==> src/rtl/fir_pkg.sv <==
// rtl/fir_pkg.sv - shared FSM encoding and width helpers for the reloadable FIR
package fir_pkg;

  typedef enum logic {
    RUN  = 1'b0,
    LOAD = 1'b1
  } fsm_state_t;

  function automatic int clog2(input int n);
    int r;
    r = 0;
    for (int v = n - 1; v > 0; v = v >> 1) r++;
    return r;
  endfunction

  // Full-precision accumulator: one product plus growth for summing ntaps of them.
  function automatic int acc_width(input int data_w, input int coef_w, input int ntaps);
    return data_w + coef_w + clog2(ntaps);
  endfunction

endpackage

==> src/rtl/fir_param_adapt_if.sv <==
// rtl/fir_param_adapt_if.sv - sample/coefficient input stream and filtered output stream
interface fir_param_adapt_if #(
  parameter int DATA_W = 6,
  parameter int OUT_W  = 8
);
  logic signed [DATA_W-1:0] s_axis_fir_tdata;
  logic                     s_axis_fir_tvalid;
  logic                     s_axis_fir_tready;
  logic                     s_set_coeffs;
  logic signed [OUT_W-1:0]  m_axis_fir_tdata;
  logic                     m_axis_fir_tvalid;
  logic                     m_axis_fir_tready;
  logic                     m_axis_fir_tuser;

  modport master (
    output s_axis_fir_tdata, s_axis_fir_tvalid, s_set_coeffs, m_axis_fir_tready,
    input  s_axis_fir_tready, m_axis_fir_tdata, m_axis_fir_tvalid, m_axis_fir_tuser
  );

  modport slave (
    input  s_axis_fir_tdata, s_axis_fir_tvalid, s_set_coeffs, m_axis_fir_tready,
    output s_axis_fir_tready, m_axis_fir_tdata, m_axis_fir_tvalid, m_axis_fir_tuser
  );
endinterface

==> src/rtl/fir_round_sat.sv <==
// rtl/fir_round_sat.sv - round-half-up right shift and clamp of the accumulator to OUT_W
module fir_round_sat #(
  parameter int ACC_W = 14,
  parameter int OUT_W = 8,
  parameter int SHIFT = 0
) (
  input  logic signed [ACC_W-1:0] sum,
  output logic signed [OUT_W-1:0] data,
  output logic                    sat
);
  // One extra bit so adding the rounding bias can never wrap.
  localparam int EXT_W  = ACC_W + 1;
  localparam int HALF_I = (SHIFT > 0) ? (1 << ((SHIFT > 0) ? SHIFT - 1 : 0)) : 0;
  localparam int MAX_I  = (1 << (OUT_W - 1)) - 1;
  localparam logic signed [EXT_W-1:0] HALF = EXT_W'(HALF_I);
  localparam logic signed [EXT_W-1:0] MAXV = EXT_W'(MAX_I);
  localparam logic signed [EXT_W-1:0] MINV = EXT_W'(-MAX_I - 1);

  logic signed [EXT_W-1:0] biased;
  logic signed [EXT_W-1:0] shifted;

  always_comb begin
    biased  = EXT_W'(sum) + HALF;
    shifted = biased >>> SHIFT;
    sat     = 1'b0;
    data    = shifted[OUT_W-1:0];
    if (shifted > MAXV) begin
      sat  = 1'b1;
      data = MAXV[OUT_W-1:0];
    end else if (shifted < MINV) begin
      sat  = 1'b1;
      data = MINV[OUT_W-1:0];
    end
  end
endmodule

==> src/rtl/fir_param_adapt.sv <==
// rtl/fir_param_adapt.sv - N-tap pipelined FIR with coefficients reloaded over the sample stream
module fir_param_adapt
  import fir_pkg::*;
#(
  parameter int DATA_W = 6,
  parameter int COEF_W = 6,
  parameter int NTAPS  = 3,
  parameter int OUT_W  = 8,
  parameter int SHIFT  = 0
) (
  input  logic              clk,
  input  logic              reset,
  fir_param_adapt_if.slave  bus
);
  localparam int ACC_W  = acc_width(DATA_W, COEF_W, NTAPS);
  localparam int PROD_W = DATA_W + COEF_W;
  localparam int CNT_W  = clog2(NTAPS);
  localparam logic [CNT_W-1:0] LAST = CNT_W'(NTAPS - 1);

  fsm_state_t               state, state_nx;
  logic [CNT_W-1:0]         cnt, cnt_nx;
  logic signed [DATA_W-1:0] x      [NTAPS];
  logic signed [DATA_W-1:0] xsh    [NTAPS];
  logic signed [COEF_W-1:0] coef   [NTAPS];
  logic signed [COEF_W-1:0] shadow [NTAPS];
  logic signed [PROD_W-1:0] p      [NTAPS];
  logic signed [PROD_W-1:0] p_c    [NTAPS];
  logic signed [COEF_W-1:0] coef_in;
  logic signed [ACC_W-1:0]  sum_c, sum_r;
  logic signed [OUT_W-1:0]  rs_data;
  logic                     rs_sat;
  logic                     vx, v1, v2;
  logic                     en, pipe_busy, acc, data_acc, coef_we, commit;

  // A coefficient beat waits until stage1/stage2/output are empty so no output mixes sets.
  assign en        = !bus.m_axis_fir_tvalid | bus.m_axis_fir_tready;
  assign pipe_busy = v1 | v2 | bus.m_axis_fir_tvalid;
  assign bus.s_axis_fir_tready = en & !(bus.s_set_coeffs & pipe_busy);
  assign acc       = bus.s_axis_fir_tvalid & bus.s_axis_fir_tready;
  assign coef_in   = bus.s_axis_fir_tdata[COEF_W-1:0];

  always_comb begin
    state_nx = state;
    cnt_nx   = cnt;
    data_acc = 1'b0;
    coef_we  = 1'b0;
    commit   = 1'b0;
    if (acc) begin
      if (bus.s_set_coeffs) begin
        coef_we = 1'b1;
        if (state == RUN) begin
          cnt_nx   = CNT_W'(1);
          state_nx = LOAD;
        end else if (cnt == LAST) begin
          commit   = 1'b1;
          cnt_nx   = '0;
          state_nx = RUN;
        end else begin
          cnt_nx = cnt + CNT_W'(1);
        end
      end else begin
        data_acc = 1'b1;
        if (state == LOAD) begin
          cnt_nx   = '0;
          state_nx = RUN;
        end
      end
    end
  end

  always_ff @(posedge clk or negedge reset) begin
    if (!reset) begin
      state <= RUN;
      cnt   <= '0;
    end else begin
      state <= state_nx;
      cnt   <= cnt_nx;
    end
  end

  // The final beat is written straight into coef alongside the buffered ones.
  always_ff @(posedge clk or negedge reset) begin
    if (!reset) begin
      for (int k = 0; k < NTAPS; k++) begin
        coef[k]   <= (k == 0) ? COEF_W'(1) : '0;
        shadow[k] <= '0;
      end
    end else if (coef_we) begin
      shadow[cnt] <= coef_in;
      if (commit) begin
        for (int k = 0; k < NTAPS; k++)
          coef[k] <= (CNT_W'(k) == cnt) ? coef_in : shadow[k];
      end
    end
  end

  always_comb begin
    xsh[0] = bus.s_axis_fir_tdata;
    for (int k = 1; k < NTAPS; k++) xsh[k] = x[k-1];
    sum_c = '0;
    for (int k = 0; k < NTAPS; k++) begin
      p_c[k] = PROD_W'(x[k]) * PROD_W'(coef[k]);
      sum_c  = sum_c + ACC_W'(p[k]);
    end
  end

  fir_round_sat #(.ACC_W(ACC_W), .OUT_W(OUT_W), .SHIFT(SHIFT)) u_round_sat (
    .sum  (sum_r),
    .data (rs_data),
    .sat  (rs_sat)
  );

  always_ff @(posedge clk or negedge reset) begin
    if (!reset) begin
      for (int k = 0; k < NTAPS; k++) begin
        x[k] <= '0;
        p[k] <= '0;
      end
      vx    <= 1'b0;
      v1    <= 1'b0;
      v2    <= 1'b0;
      sum_r <= '0;
      bus.m_axis_fir_tvalid <= 1'b0;
      bus.m_axis_fir_tdata  <= '0;
      bus.m_axis_fir_tuser  <= 1'b0;
    end else begin
      if (data_acc) x <= xsh;
      if (en) begin
        vx    <= data_acc;
        v1    <= vx;
        p     <= p_c;
        v2    <= v1;
        sum_r <= sum_c;
        bus.m_axis_fir_tvalid <= v2;
        bus.m_axis_fir_tdata  <= rs_data;
        bus.m_axis_fir_tuser  <= rs_sat;
      end
    end
  end
endmodule

==> src/flat_wrapper.sv <==
// flat-port wrapper written by rule: the top's interface ports become plain ports
module fir_param_adapt_flat import fir_pkg::*;
#(
  parameter int DATA_W = 6,
  parameter int COEF_W = 6,
  parameter int NTAPS  = 3,
  parameter int OUT_W  = 8,
  parameter int SHIFT  = 0
)
  (clk, reset, bus_s_axis_fir_tdata, bus_s_axis_fir_tvalid, bus_s_set_coeffs, bus_m_axis_fir_tready, bus_s_axis_fir_tready, bus_m_axis_fir_tdata, bus_m_axis_fir_tvalid, bus_m_axis_fir_tuser);
  fir_param_adapt_if #(.DATA_W(DATA_W), .OUT_W(OUT_W)) bus_i ();
  input  logic clk;
  input  logic reset;
  input wire logic [$bits(bus_i.s_axis_fir_tdata)-1:0] bus_s_axis_fir_tdata;
  input wire logic [$bits(bus_i.s_axis_fir_tvalid)-1:0] bus_s_axis_fir_tvalid;
  input wire logic [$bits(bus_i.s_set_coeffs)-1:0] bus_s_set_coeffs;
  input wire logic [$bits(bus_i.m_axis_fir_tready)-1:0] bus_m_axis_fir_tready;
  output wire logic [$bits(bus_i.s_axis_fir_tready)-1:0] bus_s_axis_fir_tready;
  output wire logic [$bits(bus_i.m_axis_fir_tdata)-1:0] bus_m_axis_fir_tdata;
  output wire logic [$bits(bus_i.m_axis_fir_tvalid)-1:0] bus_m_axis_fir_tvalid;
  output wire logic [$bits(bus_i.m_axis_fir_tuser)-1:0] bus_m_axis_fir_tuser;
  assign bus_i.s_axis_fir_tdata = bus_s_axis_fir_tdata;
  assign bus_i.s_axis_fir_tvalid = bus_s_axis_fir_tvalid;
  assign bus_i.s_set_coeffs = bus_s_set_coeffs;
  assign bus_i.m_axis_fir_tready = bus_m_axis_fir_tready;
  assign bus_s_axis_fir_tready = bus_i.s_axis_fir_tready;
  assign bus_m_axis_fir_tdata = bus_i.m_axis_fir_tdata;
  assign bus_m_axis_fir_tvalid = bus_i.m_axis_fir_tvalid;
  assign bus_m_axis_fir_tuser = bus_i.m_axis_fir_tuser;
  fir_param_adapt #(.DATA_W(DATA_W), .COEF_W(COEF_W), .NTAPS(NTAPS), .OUT_W(OUT_W), .SHIFT(SHIFT)) u_core (.clk(clk), .reset(reset), .bus(bus_i));
endmodule
==> config.mk <==
export PLATFORM = ihp-sg13g2
export DESIGN_NAME = fir_param_adapt_flat
export DESIGN_NICKNAME = d
export VERILOG_FILES = /design/src/rtl/fir_pkg.sv /design/src/rtl/fir_param_adapt_if.sv /design/src/rtl/fir_round_sat.sv /design/src/rtl/fir_param_adapt.sv /design/src/flat_wrapper.sv
export SDC_FILE = /design/constraint.sdc
export NUM_CORES = 1
export LEC_CHECK = 0
export BUFFER_PORTS_ARGS = -buffer_cell sg13g2_buf_2
export CAP_MARGIN = 20
export CORE_MARGIN = 20
export CORE_UTILIZATION = 59
export DETAILED_ROUTE_END_ITERATION = 12
export GPL_TIMING_DRIVEN = 1
export PLACE_DENSITY = 0.78
export SKIP_LAST_GASP = 1
export SLEW_MARGIN = 5
export SYNTH_ARGS = -nofsm -noshare
export SYNTH_HDL_FRONTEND = slang
export SYNTH_SLANG_ARGS = --single-unit
==> constraint.sdc <==
create_clock -name clk -period 2.31 [get_ports clk]
set_input_delay 0 -clock clk [delete_from_list [all_inputs] [get_ports clk]]
set_output_delay 0 -clock clk [all_outputs]
set_load 0.05 [all_outputs]
## After elaboration in Yosys (flattened, before gate mapping)

Cells that the tools add are included.

- Output and inout port bits: 11
- Register bits after elaboration: 120
- Input bits: 11
- Word-level logic and storage cells: 73

- $lt $le $gt $ge: 4
- Bitwise operators: 7
- $add $sub $neg: 3
- Equality and inequality tests: 3
- Mux-type cells: 25
- $mul: 3
- Reduce and logical (&&, ||, !) cells: 7

Operators with widths:

| cell | number |
|---|---|
| $mul A6 B6 Y12 | 3 |
| $mux W6 | 4 |
| $bwmux W18 | 1 |
| $mux W8 | 2 |
| $add A13 B12 Y14 | 1 |
| $gt A14 B8 Y1 const B | 1 |
| $lt A14 B8 Y1 const B | 1 |
| $add A12 B12 Y13 | 1 |
| $mux W1 | 13 |
| $demux W6 S2 | 1 |
| $mux W2 | 4 |
| $reduce_and A2 Y1 | 2 |
| $and A1 B1 Y1 | 3 |
| $ge A3 B3 Y1 const B | 1 |
| $lt A3 B1 Y1 const B | 1 |
| $not A2 Y3 | 1 |
| $or A1 B1 Y1 | 3 |
| $add A2 B1 Y2 const B | 1 |
| $eq A1 B2 Y1 const A | 1 |
| $eq A2 B2 Y1 const A | 1 |
| $eq A2 B2 Y1 const B | 1 |
| $logic_not A1 Y1 | 2 |
| $logic_not A2 Y1 | 1 |
| $reduce_bool A2 Y1 | 1 |
| $logic_and A1 B1 Y1 | 1 |

## Depth between registers and ports, before layout

Gate-level depths: netlist of the first run.

- Word-level depth: 8
- Depth in mapped cells: 20
- Gate-level depth less buffers: 14

## Cells and area by module

A second synthesis of the first run with hierarchy kept.

- Cell total of the unflattened synthesis: 1,639
- Area, all modules: 20,847.7 sq um

By module, submodules not included:

| module | cells each | sequential area each (sq um) | area each (sq um) | instances |
|---|---|---|---|---|
| fir_param_adapt | 1,607 | 5,584.7 | 20,534.1 | 1 |
| fir_round_sat | 32 | 0.0 | 313.6 | 1 |

## Least setup slack after synthesis of the first run

Ideal clock, no wire load.

- Path type: reg-to-reg
- Start: register u_core.p[25] (netlist bit)
- End: register u_core.sum_r[11]
- Cell stages (with the launch flop): 21
- Slack: -0.092 ns
- Path buffers: 6
- Library setup time: 0.128 ns
- Arrival: 2.274 ns
- Required time: 2.182 ns
- Clock period less this slack: 2.402 ns
- Cells stage by stage: dfrbpq_1 > buf_8 > and2_2 > nand4_1 > a221oi_1 > buf_4 > nand2b_2 > a221oi_1 > buf_4 > a221oi_1 > buf_2 > nor3_1 > a21o_1 > a221oi_1 > buf_2 > and2_1 > buf_8 > mux2_1 > nand4_1 > xor2_1 > o21ai_1

- Longest elaborated chain between the ends: 2

RTL lines:

| what | line | RTL |
|---|---|---|
| start: declaration | fir_param_adapt.sv:26 | `logic signed [PROD_W-1:0] p [NTAPS];` |
| start signal: assignment | fir_param_adapt.sv:131 | `p <= p_c;` |
| $add A12 B12 Y13 | fir_param_adapt.sv:103 | `sum_c = sum_c + ACC_W'(p[k]);` |
| $add A13 B12 Y14 | fir_param_adapt.sv:103 |  |
| end signal: assignment | fir_param_adapt.sv:133 | `sum_r <= sum_c;` |
| end: declaration | fir_param_adapt.sv:29 | `logic signed [ACC_W-1:0] sum_c, sum_r;` |

No other way between the ends.
A chain may end at the register's enable or synchronous reset.

## Worst setup path in the final report of the first run

- Start: register u_core.p[26] (netlist bit)
- End: register u_core.sum_r[11]

Same word-level chain as after synthesis.

==> results of run 1 <==
-- stage by stage --
stage	hold slack [ns]	cell area (um2)	setup TNS, ns	setup WS (ns)
6_report	0.2295	23270	-1.149	-0.2494
5_1_grt	0.2061	23270	-3.380	-0.3740
4_1_cts	0.2005	22670	-0.3885	-0.1481
3_5_place_dp	0.2237	20660	-0.7646	-0.2264
3_3_place_gp	0.2197	20660	-0.1866	-0.1050
2_1_floorplan	0.09701	20490	-0.03559	-0.03559
-- worst max-delay path by stage --
stage | startpoint | end | slack [ns] | cells after the start
2_1_floorplan | u_core.p[14]$_DFFE_PN0P_ | u_core.sum_r[11]$_DFFE_PN0P_ | -0.04 | 20
3_3_place_gp | u_core.p[24]$_DFFE_PN0P_ | u_core.sum_r[11]$_DFFE_PN0P_ | -0.10 | 15
3_5_place_dp | u_core.p[12]$_DFFE_PN0P_ | u_core.sum_r[11]$_DFFE_PN0P_ | -0.23 | 15
4_1_cts | u_core.p[14]$_DFFE_PN0P_ | u_core.sum_r[11]$_DFFE_PN0P_ | -0.15 | 18
5_1_grt | u_core.p[14]$_DFFE_PN0P_ | u_core.sum_r[13]$_DFFE_PN0P_ | -0.37 | 19
6_report | u_core.p[26]$_DFFE_PN0P_ | u_core.sum_r[11]$_DFFE_PN0P_ | -0.25 | 19
-- per-layer routing --
layer	vias up	global-route usage	routed length [um]
Metal1	5810	-	-
Metal2	5124	0.2655	21090
Metal3	526	0.1492	16410
Metal5	-	0	45
Metal4	5	0.007796	3474
-- critical path: cells and delay by family, from the launching register on --
kind | cells | cell delay, ns
compound gates | 5 | 0.58
xor+xnor | 3 | 0.38
buf+inv | 5 | 0.51
flops | 1 | 0.19
simple gates | 6 | 0.79
-- final cells by class --
type                    count  area [um2]
clock inverters            14       76.20
repair buffers            343        2800
fillers                  1599       10430
inverters                  46       259.5
clock buffers              49        1504
flip-flops and latches    114        5623
multi-input cells        1251       13010
-- registers in the layout, summed over array words and instances (netlist names) --
signal and count:
u_core.x 18, u_core.v1 1, u_core.bus.m_axis_fir_tuser 1, u_core.bus.m_axis_fir_tvalid 1, u_core.v2 1, u_core.cnt 2
u_core.state 1, u_core.bus.m_axis_fir_tdata 8, u_core.p 36, u_core.sum_r 14, u_core.shadow 12, u_core.coef 18
u_core.vx 1
-- synthesized netlist by cell type, drive strengths merged --
| master | count | area, um2 |
|---|---|---|
| nand2 | 224 | 1640 |
| o21ai | 188 | 1706 |
| buf | 183 | 1784 |
| xnor2 | 161 | 2337 |
| nor2 | 128 | 932.6 |
| dfrbpq | 114 | 5585 |
| a21oi | 112 | 1054 |
| mux2 | 51 | 925.3 |
| and2 | 48 | 440.9 |
| inv | 46 | 257.6 |
| xor2 | 43 | 624.2 |
| nand3 | 38 | 344.7 |
| a21o | 36 | 459.0 |
| nand2b | 35 | 323.0 |
| a22oi | 31 | 336.3 |
| or2 | 29 | 263.1 |
| nor3 | 28 | 254.0 |
| nor2b | 25 | 230.4 |
| a221oi | 22 | 319.3 |
| nand4 | 14 | 152.4 |
| or3 | 13 | 166.9 |
| nand3b | 10 | 127.0 |
| nor4 | 7 | 119.8 |
| and3 | 5 | 63.50 |
| and4 | 3 | 43.55 |
-- cells by family after synthesis --
| logic type | count (synthesis) |
|---|---|
| mux | 51 |
| xor+xnor | 204 |
| simple gates | 607 |
| flops | 114 |
| compound gates | 389 |
| buf+inv | 229 |
-- what timing repair did --
action / in CTS / in global routing
pin swaps: 32 / 85
hold buffers: 12 / 0
setup buffers: 24 / 93
gates resized for setup: 24 / 57
endpoints found under the hold margin: 37 / 0
endpoints found under the setup margin: 10 / 19
==> results.py, run 1 <==
metrics = {
    "synth": {
        "synthCells": 1594,
        "synth_mux_area_frac": 0.04516,
        "synth_compound_gate_area_share": 0.1891,
        "yosysUniqueCellTypes": 40,
        "synth_comb_area_leader": "simple AND/OR/NAND/NOR gates",
        "synth.net_count": 1605,
        "synth_xor_area_frac": 0.1445,
        "ys_seq_area_frac": 0.2726,
        "synthSimpleGateAreaFrac": 0.2490,
        "syn-cell-area_mm2": 0.02049,
        "ys_seq_elements": 114,
        "yosysWarnings": 1,
        "syn_area_per_cell_um2": 12.85,
    },
    "detailed_routing": {
        "via_count": 11470,
        "remaining_drc_errors": 0,
        "drtIter0Drc": 680,
        "drt-total-wl_um": 41020,
        "wl_per_cell_um": 22.57,
        "postRouteAntennaNets": 0,
        "via_per_inst": 6.310,
        "dr.pass1.iters": 5,
    },
    "cells_and_area": {
        "nets": 1816,
        "layout_commonest_cell": "buf_1",
        "final_util": 0.6905,
        "syn2layout_area_growth_pct": 13.57,
        "final_cell_mix": "buf_1 (274), nand2_1 (204), o21ai_1 (188)",
        "instances_no_fill": 1817,
        "drive_above_1_share": 0.1035,
        "antenna_cells": 0,
    },
    "cts": {
        "clock-root-buffer": "buf_8",
        "path_clk_slew_ns": 0.03,
        "h-tree-depth": 5,
        "cts_made_buffers": 49,
        "cts_num_sinks": 114,
        "cts_tree": "built",
        "clk_path_buf_depth": 3,
        "worst_skew_pair.late_latency_ns": 0.37,
    },
    "hold_path": {
        "whs_path_depth": 4,
        "hp-start": "bus_s_axis_fir_tdata[1]",
        "whs_endpoint": "u_core.coef[1]$_DFFE_PN0P_",
        "hold_path_class": "in -> reg",
    },
    "timing": {
        "worstMarginPinSlew_ns": 0.4158,
        "slew_viol_final": 0,
        "rsz0062_at_grt": "true",
        "max_freq_mhz": 390.7,
        "setup-violations-final": 10,
        "fin_crit_sh": 1.108,
        "finalHoldViolations": 0,
        "maxSlewHeadroom": 0.8342,
        "skew_ns": 0.008381,
        "drv_fanout": 1,
        "period_minus_slack_ns": 2.559,
        "setup_slack_ns": -0.2494,
    },
    "run": {
        "max-cap-violations": 0,
    },
    "critical_path": {
        "crit_path_end_kind": "flop",
        "crit_top_cell": "a221oi_1",
        "critPathArrivalTime_ns": 2.80,
        "crit_type": "reg -> reg",
        "worstSetupStartpointType": "flop",
        "reg2reg_from": "u_core.p[26]$_DFFE_PN0P_",
        "crit_chain": "xor2_1 -> xnor2_1 -> a221oi_1 -> buf_2 -> nand2b_2 -> a221oi_1 -> buf_2 -> a221oi_1 -> buf_2 -> buf_1 -> or2_1 -> nor4_2 -> nor4_2 -> and2_2 -> buf_1 -> a221oi_1 -> nand4_1 -> xor2_1 -> o21ai_1",
        "reg2reg_slack_ns": -0.25,
        "cp_slowest_stage_delay_ns": 0.19,
        "rr_worst_depth": 19,
        "cp.required_ns": 2.55,
        "cp_max_fo": 4,
        "timing.rr.end": "u_core.sum_r[11]$_DFFE_PN0P_",
        "slowest_stage": "dfrbpq_2",
    },
    "grt": {
        "overflow": 0,
        "antenna_found_initial": 0,
        "grt_pass1_wl_um": 63860,
        "grt_pass1_vias": 10510,
        "grt_max_degree": 17,
        "grt_usage": 0.1022,
    },
    "floorplan": {
        "dieArea_mm2": 0.05124,
        "ios": 22,
        "core-area_mm2": 0.03370,
        "initial_core_util": 0.6079,
        "taps": 0,
        "rows": 48,
        "die_x_um": 226.4,
        "fp.dieH_um": 226.4,
    },
    "run_status": {
        "outcome": "finished, violations left",
        "violations": "max-fanout violations, negative setup slack",
    },
    "placed_design": {
        "numPortBuffers": 21,
        "place_congestion": 0.4881,
        "dp_cells": 1665,
        "dp_hpwl_um": 29680,
    },
}
Power of run 1 is left out: the tool's default activity adds up to more than one toggle a clock period on the data nets, which glitch-free logic cannot reach.
==> run 2: changes to the inputs <==
--- a/config.mk
+++ b/config.mk
@@ -5,13 +5,14 @@
 export SDC_FILE = /design/constraint.sdc
 export NUM_CORES = 1
 export LEC_CHECK = 0
+export ABC_AREA = 1
 export BUFFER_PORTS_ARGS = -buffer_cell sg13g2_buf_2
 export CAP_MARGIN = 20
 export CORE_MARGIN = 20
-export CORE_UTILIZATION = 59
+export CORE_UTILIZATION = 58
 export DETAILED_ROUTE_END_ITERATION = 12
 export GPL_TIMING_DRIVEN = 1
-export PLACE_DENSITY = 0.78
+export PLACE_DENSITY = 0.77
 export SKIP_LAST_GASP = 1
 export SLEW_MARGIN = 5
 export SYNTH_ARGS = -nofsm -noshare
==> results.py, run 2 <==
metrics = {
    "cells_and_area": {
        "largest_reg_flops": 36,
        "layout_commonest_cell": "nand2_1",
        "syn2layout_area_growth_pct": 13.01,
        "final_cell_mix": "nand2_1 (234), buf_1 (154), inv_1 (151)",
        "nets": 1605,
        "regMostFlops": "u_core.p",
        "nFillCells": 1540,
        "drive_above_1_share": 0.1375,
        "antenna_cells": 0,
    },
    "floorplan": {
        "initial_core_util": 0.5912,
        "ios": 22,
        "fp.dieH_um": 216.9,
        "die_x_um": 216.9,
        "rows": 46,
        "dieArea_mm2": 0.04706,
        "taps": 0,
        "core-area_mm2": 0.03071,
    },
    "cts": {
        "clock-root-buffer": "buf_8",
        "clk_path_buf_depth": 3,
        "cts_tree": "built",
        "cts_num_sinks": 120,
        "cts_made_buffers": 49,
        "path_clk_slew_ns": 0.02,
        "worst_skew_pair.late_latency_ns": 0.38,
        "h-tree-depth": 5,
    },
    "run": {
        "max-cap-violations": 0,
    },
    "synth": {
        "synth_top_cell_by_area": "dfrbpq_1",
        "yosys.cell_count.top_type": "nand2_1",
        "synth_area_leaders": "dfrbpq_1 (32%), xnor2_1 (11%), nand2_1 (10%)",
        "syn-cell-area_mm2": 0.01816,
        "yosysWarnings": 1,
        "ys_top_cells_by_count": "nand2_1 (249), inv_1 (145), xnor2_1 (134), o21ai_1 (130), dfrbpq_1 (120)",
        "yosysUniqueCellTypes": 33,
        "yosys.area.top_type_share": 0.3237,
        "synth.net_count": 1420,
        "synth_ff_type": "dfrbpq_1",
        "ys_seq_elements": 120,
        "syn_area_per_cell_um2": 12.89,
        "synthCells": 1409,
        "ys_seq_area_frac": 0.3237,
    },
    "critical_path": {
        "reg2reg_from": "u_core.coef[7]$_DFFE_PN0P_",
        "critPathArrivalTime_ns": 2.53,
        "cp_max_fo": 7,
        "cp.required_ns": 2.56,
        "crit_path_end_kind": "flop",
        "worstSetupStartpointType": "flop",
        "crit_type": "reg -> reg",
        "rr_worst_depth": 24,
        "timing.rr.end": "u_core.p[22]$_DFFE_PN0P_",
        "reg2reg_slack_ns": 0.03,
    },
    "run_status": {
        "outcome": "finished, violations left",
        "violations": "max-fanout violations",
    },
    "placed_design": {
        "place_congestion": 0.5058,
        "dp_hpwl_um": 23390,
        "pre_cts_slack_ns": -0.03513,
        "numPortBuffers": 21,
    },
    "hold_path": {
        "whs_path_depth": 5,
        "hp-start": "bus_m_axis_fir_tready",
        "hold_path_class": "in -> reg",
        "whs_endpoint": "u_core.v2$_DFFE_PN0P_",
    },
    "detailed_routing": {
        "drtIter0Drc": 426,
        "via_count": 9173,
        "drt-total-wl_um": 31590,
        "dr.pass1.iters": 4,
        "postRouteAntennaNets": 0,
        "wl_per_cell_um": 19.74,
        "wl_metal4_um": 1217,
        "remaining_drc_errors": 0,
        "route.metal3.wl_um": 13450,
        "via_per_inst": 5.733,
        "wl_metal2_um": 16910,
    },
    "grt": {
        "use_metal2": 0.2141,
        "antenna_found_initial": 0,
        "grt_util_metal4": 0.003083,
        "grt_pass1_vias": 8536,
        "overflow": 0,
        "grt_pass1_wl_um": 49300,
        "busiest_layer": "Metal2",
        "use_metal3": 0.1347,
        "grt_max_degree": 17,
        "grt_usage": 0.08573,
    },
    "timing": {
        "setup-violations-final": 0,
        "worstMarginPinSlew_ns": 0.4077,
        "finalHoldViolations": 0,
        "rsz0062_at_grt": "true",
        "period_minus_slack_ns": 2.284,
        "drv_fanout": 1,
        "max_freq_mhz": 437.8,
        "fin_crit_sh": 0.9888,
        "maxSlewHeadroom": 0.8374,
        "slew_viol_final": 0,
        "setup_slack_ns": 0.02595,
        "skew_ns": 0.01609,
    },
}
[run 2: cell types whose count changed after synthesis, sizes merged, moves of 36 or more]
cell   before  now
buf       183   61
nand3      38   74
mux2       51    3
nand2     224  303
o21ai     188  130
inv        46  162
a21oi     112   74
[run 2: logic make-up (layout without fill, tap and decap cells)]
group           after synthesis  in the layout  synth area share
mux                           3              3          0.002998
flops                       120            120            0.3237
xor+xnor                    201            201            0.1607
buf+inv                     223            414            0.1024
compound gates              236            236            0.1240
simple gates                626            626            0.2862
[run 2: routing by layer]
metal   up-vias  share of wire
Metal1     4921              -
Metal2     4044           0.54
Metal3      206           0.43
Metal4        2          0.039
Metal5        -       0.000095
[run 2: final cells by class]
cell class | count | area [um2] | share of cell area
Multi-Input combinational cell | 1066 | 10530 | 0.5131
Sequential cell | 120 | 5931 | 0.2890
Timing Repair Buffer | 195 | 1579 | 0.07692
Clock buffer | 49 | 1504 | 0.07330
Inverter | 162 | 934.4 | 0.04553
Clock inverter | 8 | 43.55 | 0.002122
[run 2: how the worst max path moves through the flow]
stage / start / end / slack [ns]
global route: u_core.coef[7]$_DFFE_PN0P_ / u_core.p[22]$_DFFE_PN0P_ / -0.18
floorplan: u_core.coef[4]$_DFFE_PN0P_ / u_core.p[11]$_DFFE_PN0P_ / 0.25
global placement: u_core.x[15]$_DFFE_PN0P_ / u_core.p[34]$_DFFE_PN0P_ / 0.1
detailed placement: u_core.x[2]$_DFFE_PN0P_ / u_core.p[10]$_DFFE_PN0P_ / -0.04
CTS: u_core.x[2]$_DFFE_PN0P_ / u_core.p[10]$_DFFE_PN0P_ / 0.007
finish: u_core.coef[7]$_DFFE_PN0P_ / u_core.p[22]$_DFFE_PN0P_ / 0.03
[run 2: metrics by stage]
step	hold WS (ns)	TNS [ns]	cells	area, um2	util
6_report	0.05810	0	1600	20520	0.6681
5_1_grt	0.06214	-1.637	1600	20520	0.6681
4_1_cts	0.04088	0	1507	19670	0.6403
3_5_place_dp	0.2376	-0.06236	1438	17930	0.5836
3_3_place_gp	0.2369	0	1438	17930	0.5836
2_1_floorplan	0.09701	0	1409	18160	-
[run 2: timing repair]
item,4_1_cts,5_1_grt
hold buffers,10,0
hold endpoints to repair,30,0
setup endpoints to repair,3,17
pin swaps,0,73
resized for setup,0,63
setup buffers,2,93
[run 2: worst max-delay path, stage by stage (launching register included)]
cell	delay, ns
dfrbpq_2	0.23
nand2_2	0.09
xnor2_1	0.14
or2_1	0.14
nand3_1	0.05
buf_4	0.11
nand2_2	0.06
and2_1	0.08
o21ai_1	0.14
nand3_1	0.16
nand2_1	0.07
nand2_2	0.08
inv_2	0.05
nor2_2	0.03
xor2_1	0.11
o21ai_1	0.15
nand2_2	0.08
nand2_2	0.05
nand2_2	0.06
nand2_2	0.05
nand2_2	0.07
nand2_2	0.04
nand2_2	0.05
nand3_1	0.04
nand2_1	0.05
Power of run 2 is left out for the same reason.
==> run 3: changes to the inputs <==
--- a/config.mk
+++ b/config.mk
@@ -13,6 +13,7 @@
 export DETAILED_ROUTE_END_ITERATION = 12
 export GPL_TIMING_DRIVEN = 1
 export PLACE_DENSITY = 0.77
+export RECOVER_POWER = 50
 export SKIP_LAST_GASP = 1
 export SLEW_MARGIN = 5
 export SYNTH_ARGS = -nofsm -noshare
==> results.py, run 3 (same netlist as run 2, synthesis figures left out) <==
metrics = {
    "run_status": {
        "outcome": "finished, violations left",
        "violations": "max-fanout violations",
    },
    "critical_path": {
        "crit_type": "reg -> reg",
        "crit_chain": "nand2_2 -> xnor2_1 -> or2_1 -> nand3_1 -> buf_4 -> nand2_2 -> and2_1 -> o21ai_1 -> nand3_1 -> nand2_1 -> nand2_2 -> inv_2 -> nor2_2 -> xor2_1 -> o21ai_1 -> nand2_2 -> nand2_2 -> nand2_2 -> nand2_2 -> nand2_2 -> nand2_2 -> nand2_2 -> nand3_1 -> nand2_1",
        "critPathArrivalTime_ns": 2.53,
        "crit_top_cell": "nand2_2",
        "slowest_stage": "dfrbpq_2",
        "cp_max_fo": 7,
        "worstSetupStartpointType": "flop",
        "crit_path_end_kind": "flop",
        "cp.required_ns": 2.56,
        "cp_slowest_stage_delay_ns": 0.22,
    },
    "cells_and_area": {
        "ff_latch_area_mm2": 0.005931,
        "layout_commonest_cell": "nand2_1",
        "antenna_cells": 0,
        "regMostFlops": "u_core.p",
        "nFillCells": 1548,
        "multi_input_area_mm2": 0.01053,
        "drive_above_1_share": 0.1300,
        "final_cell_mix": "nand2_1 (234), buf_1 (166), inv_1 (151)",
        "largest_reg_flops": 36,
        "nets": 1605,
        "syn2layout_area_growth_pct": 12.89,
    },
    "timing": {
        "worstMarginPinSlew_ns": 0.4064,
        "maxSlewHeadroom": 0.8379,
        "max_freq_mhz": 437.6,
        "drv_fanout": 1,
        "finalSetupTns_ns": 0,
        "finalHoldViolations": 0,
        "period_minus_slack_ns": 2.285,
        "slew_viol_final": 0,
        "fin_crit_sh": 0.9893,
        "rsz0062_at_grt": "true",
        "skew_ns": 0.01515,
        "holdWs_ns": 0.05764,
        "setup-violations-final": 0,
    },
    "grt": {
        "antenna_found_initial": 0,
        "grt_max_degree": 17,
        "grt_pass1_wl_um": 49300,
        "grt_pass1_vias": 8536,
        "overflow": 0,
        "grt_usage": 0.08573,
    },
    "cts": {
        "clock-root-buffer": "buf_8",
        "cts_tree": "built",
        "cts_made_buffers": 49,
        "h-tree-depth": 5,
        "worst_skew_pair.late_latency_ns": 0.38,
        "clk_path_buf_depth": 3,
        "cts_num_sinks": 120,
        "path_clk_slew_ns": 0.02,
    },
    "floorplan": {
        "taps": 0,
        "initial_core_util": 0.5912,
        "ios": 22,
        "dieArea_mm2": 0.04706,
        "fp.dieH_um": 216.9,
        "rows": 46,
        "core-area_mm2": 0.03071,
        "die_x_um": 216.9,
    },
    "detailed_routing": {
        "via_count": 9151,
        "dr.pass1.iters": 4,
        "drtIter0Drc": 403,
        "drt-total-wl_um": 31590,
        "via_per_inst": 5.719,
        "wl_per_cell_um": 19.75,
        "postRouteAntennaNets": 0,
        "remaining_drc_errors": 0,
    },
    "hold_path": {
        "hold_path_class": "in -> reg",
    },
    "placed_design": {
        "place_congestion": 0.5058,
        "numPortBuffers": 21,
        "dp_hpwl_um": 23390,
    },
    "run": {
        "max-cap-violations": 0,
    },
}
-- run 3: final cells by class --
class                   instances  share of cell area
multi-input cells            1066              0.5136
flip-flops and latches        120              0.2893
repair buffers                195             0.07594
clock buffers                  49             0.07338
inverters                     162             0.04558
clock inverters                 8            0.002124
-- run 3: final timing paths --
check	from	endpoint	slack, ns	cells past startpoint
setup / recovery	u_core.coef[7]$_DFFE_PN0P_	u_core.p[22]$_DFFE_PN0P_	0.02	24
hold / removal	bus_m_axis_fir_tready	u_core.v2$_DFFE_PN0P_	0.06	5
setup reg to reg	u_core.coef[7]$_DFFE_PN0P_	u_core.p[22]$_DFFE_PN0P_	0.02	24
hold reg to reg	u_core.bus.m_axis_fir_tdata[7]$_DFFE_PN0P_	u_core.bus.m_axis_fir_tdata[7]$_DFFE_PN0P_	0.29	2
max in group asynchronous	reset	u_core.bus.m_axis_fir_tdata[7]$_DFFE_PN0P_	1.17	5
min in group asynchronous	reset	u_core.p[21]$_DFFE_PN0P_	0.37	2
-- run 3: critical path, delay by kind of cell, from the launching register on --
kind	cells	cell delay [ns]
flip-flops	1	0.22
AO/OA/AOI/OAI	2	0.29
XOR/XNOR	2	0.25
buffers and inverters	2	0.16
AND/OR/NAND/NOR	18	1.25
-- run 3: what timing repair did --
action | CTS | global route
hold endpoints to repair | 30 | 0
setup endpoints to repair | 3 | 17
resized for setup | 0 | 63
setup buffers | 2 | 93
hold buffers | 10 | 0
pin swaps | 0 | 73
-- run 3: layer usage --
metal,global-route usage,wire length (um),vias to the layer above
Metal1,-,-,4921
Metal2,0.2141,16890,4030
Metal3,0.1347,13430,198
Metal4,0.003083,1269,2
Metal5,0,6,-
-- run 3: stage by stage --
stage / worst slack (ns) / cells / util / cell area [um2]
after floorplan: 0.2547 / 1409 / - / 18160
after global placement: 0.09670 / 1438 / 0.5836 / 17930
after detailed placement: -0.03513 / 1438 / 0.5836 / 17930
after CTS: 0.006567 / 1507 / 0.6403 / 19670
after global routing: -0.1839 / 1600 / 0.6674 / 20500
final: 0.02468 / 1600 / 0.6674 / 20500
Power of run 3 is left out for the same reason.
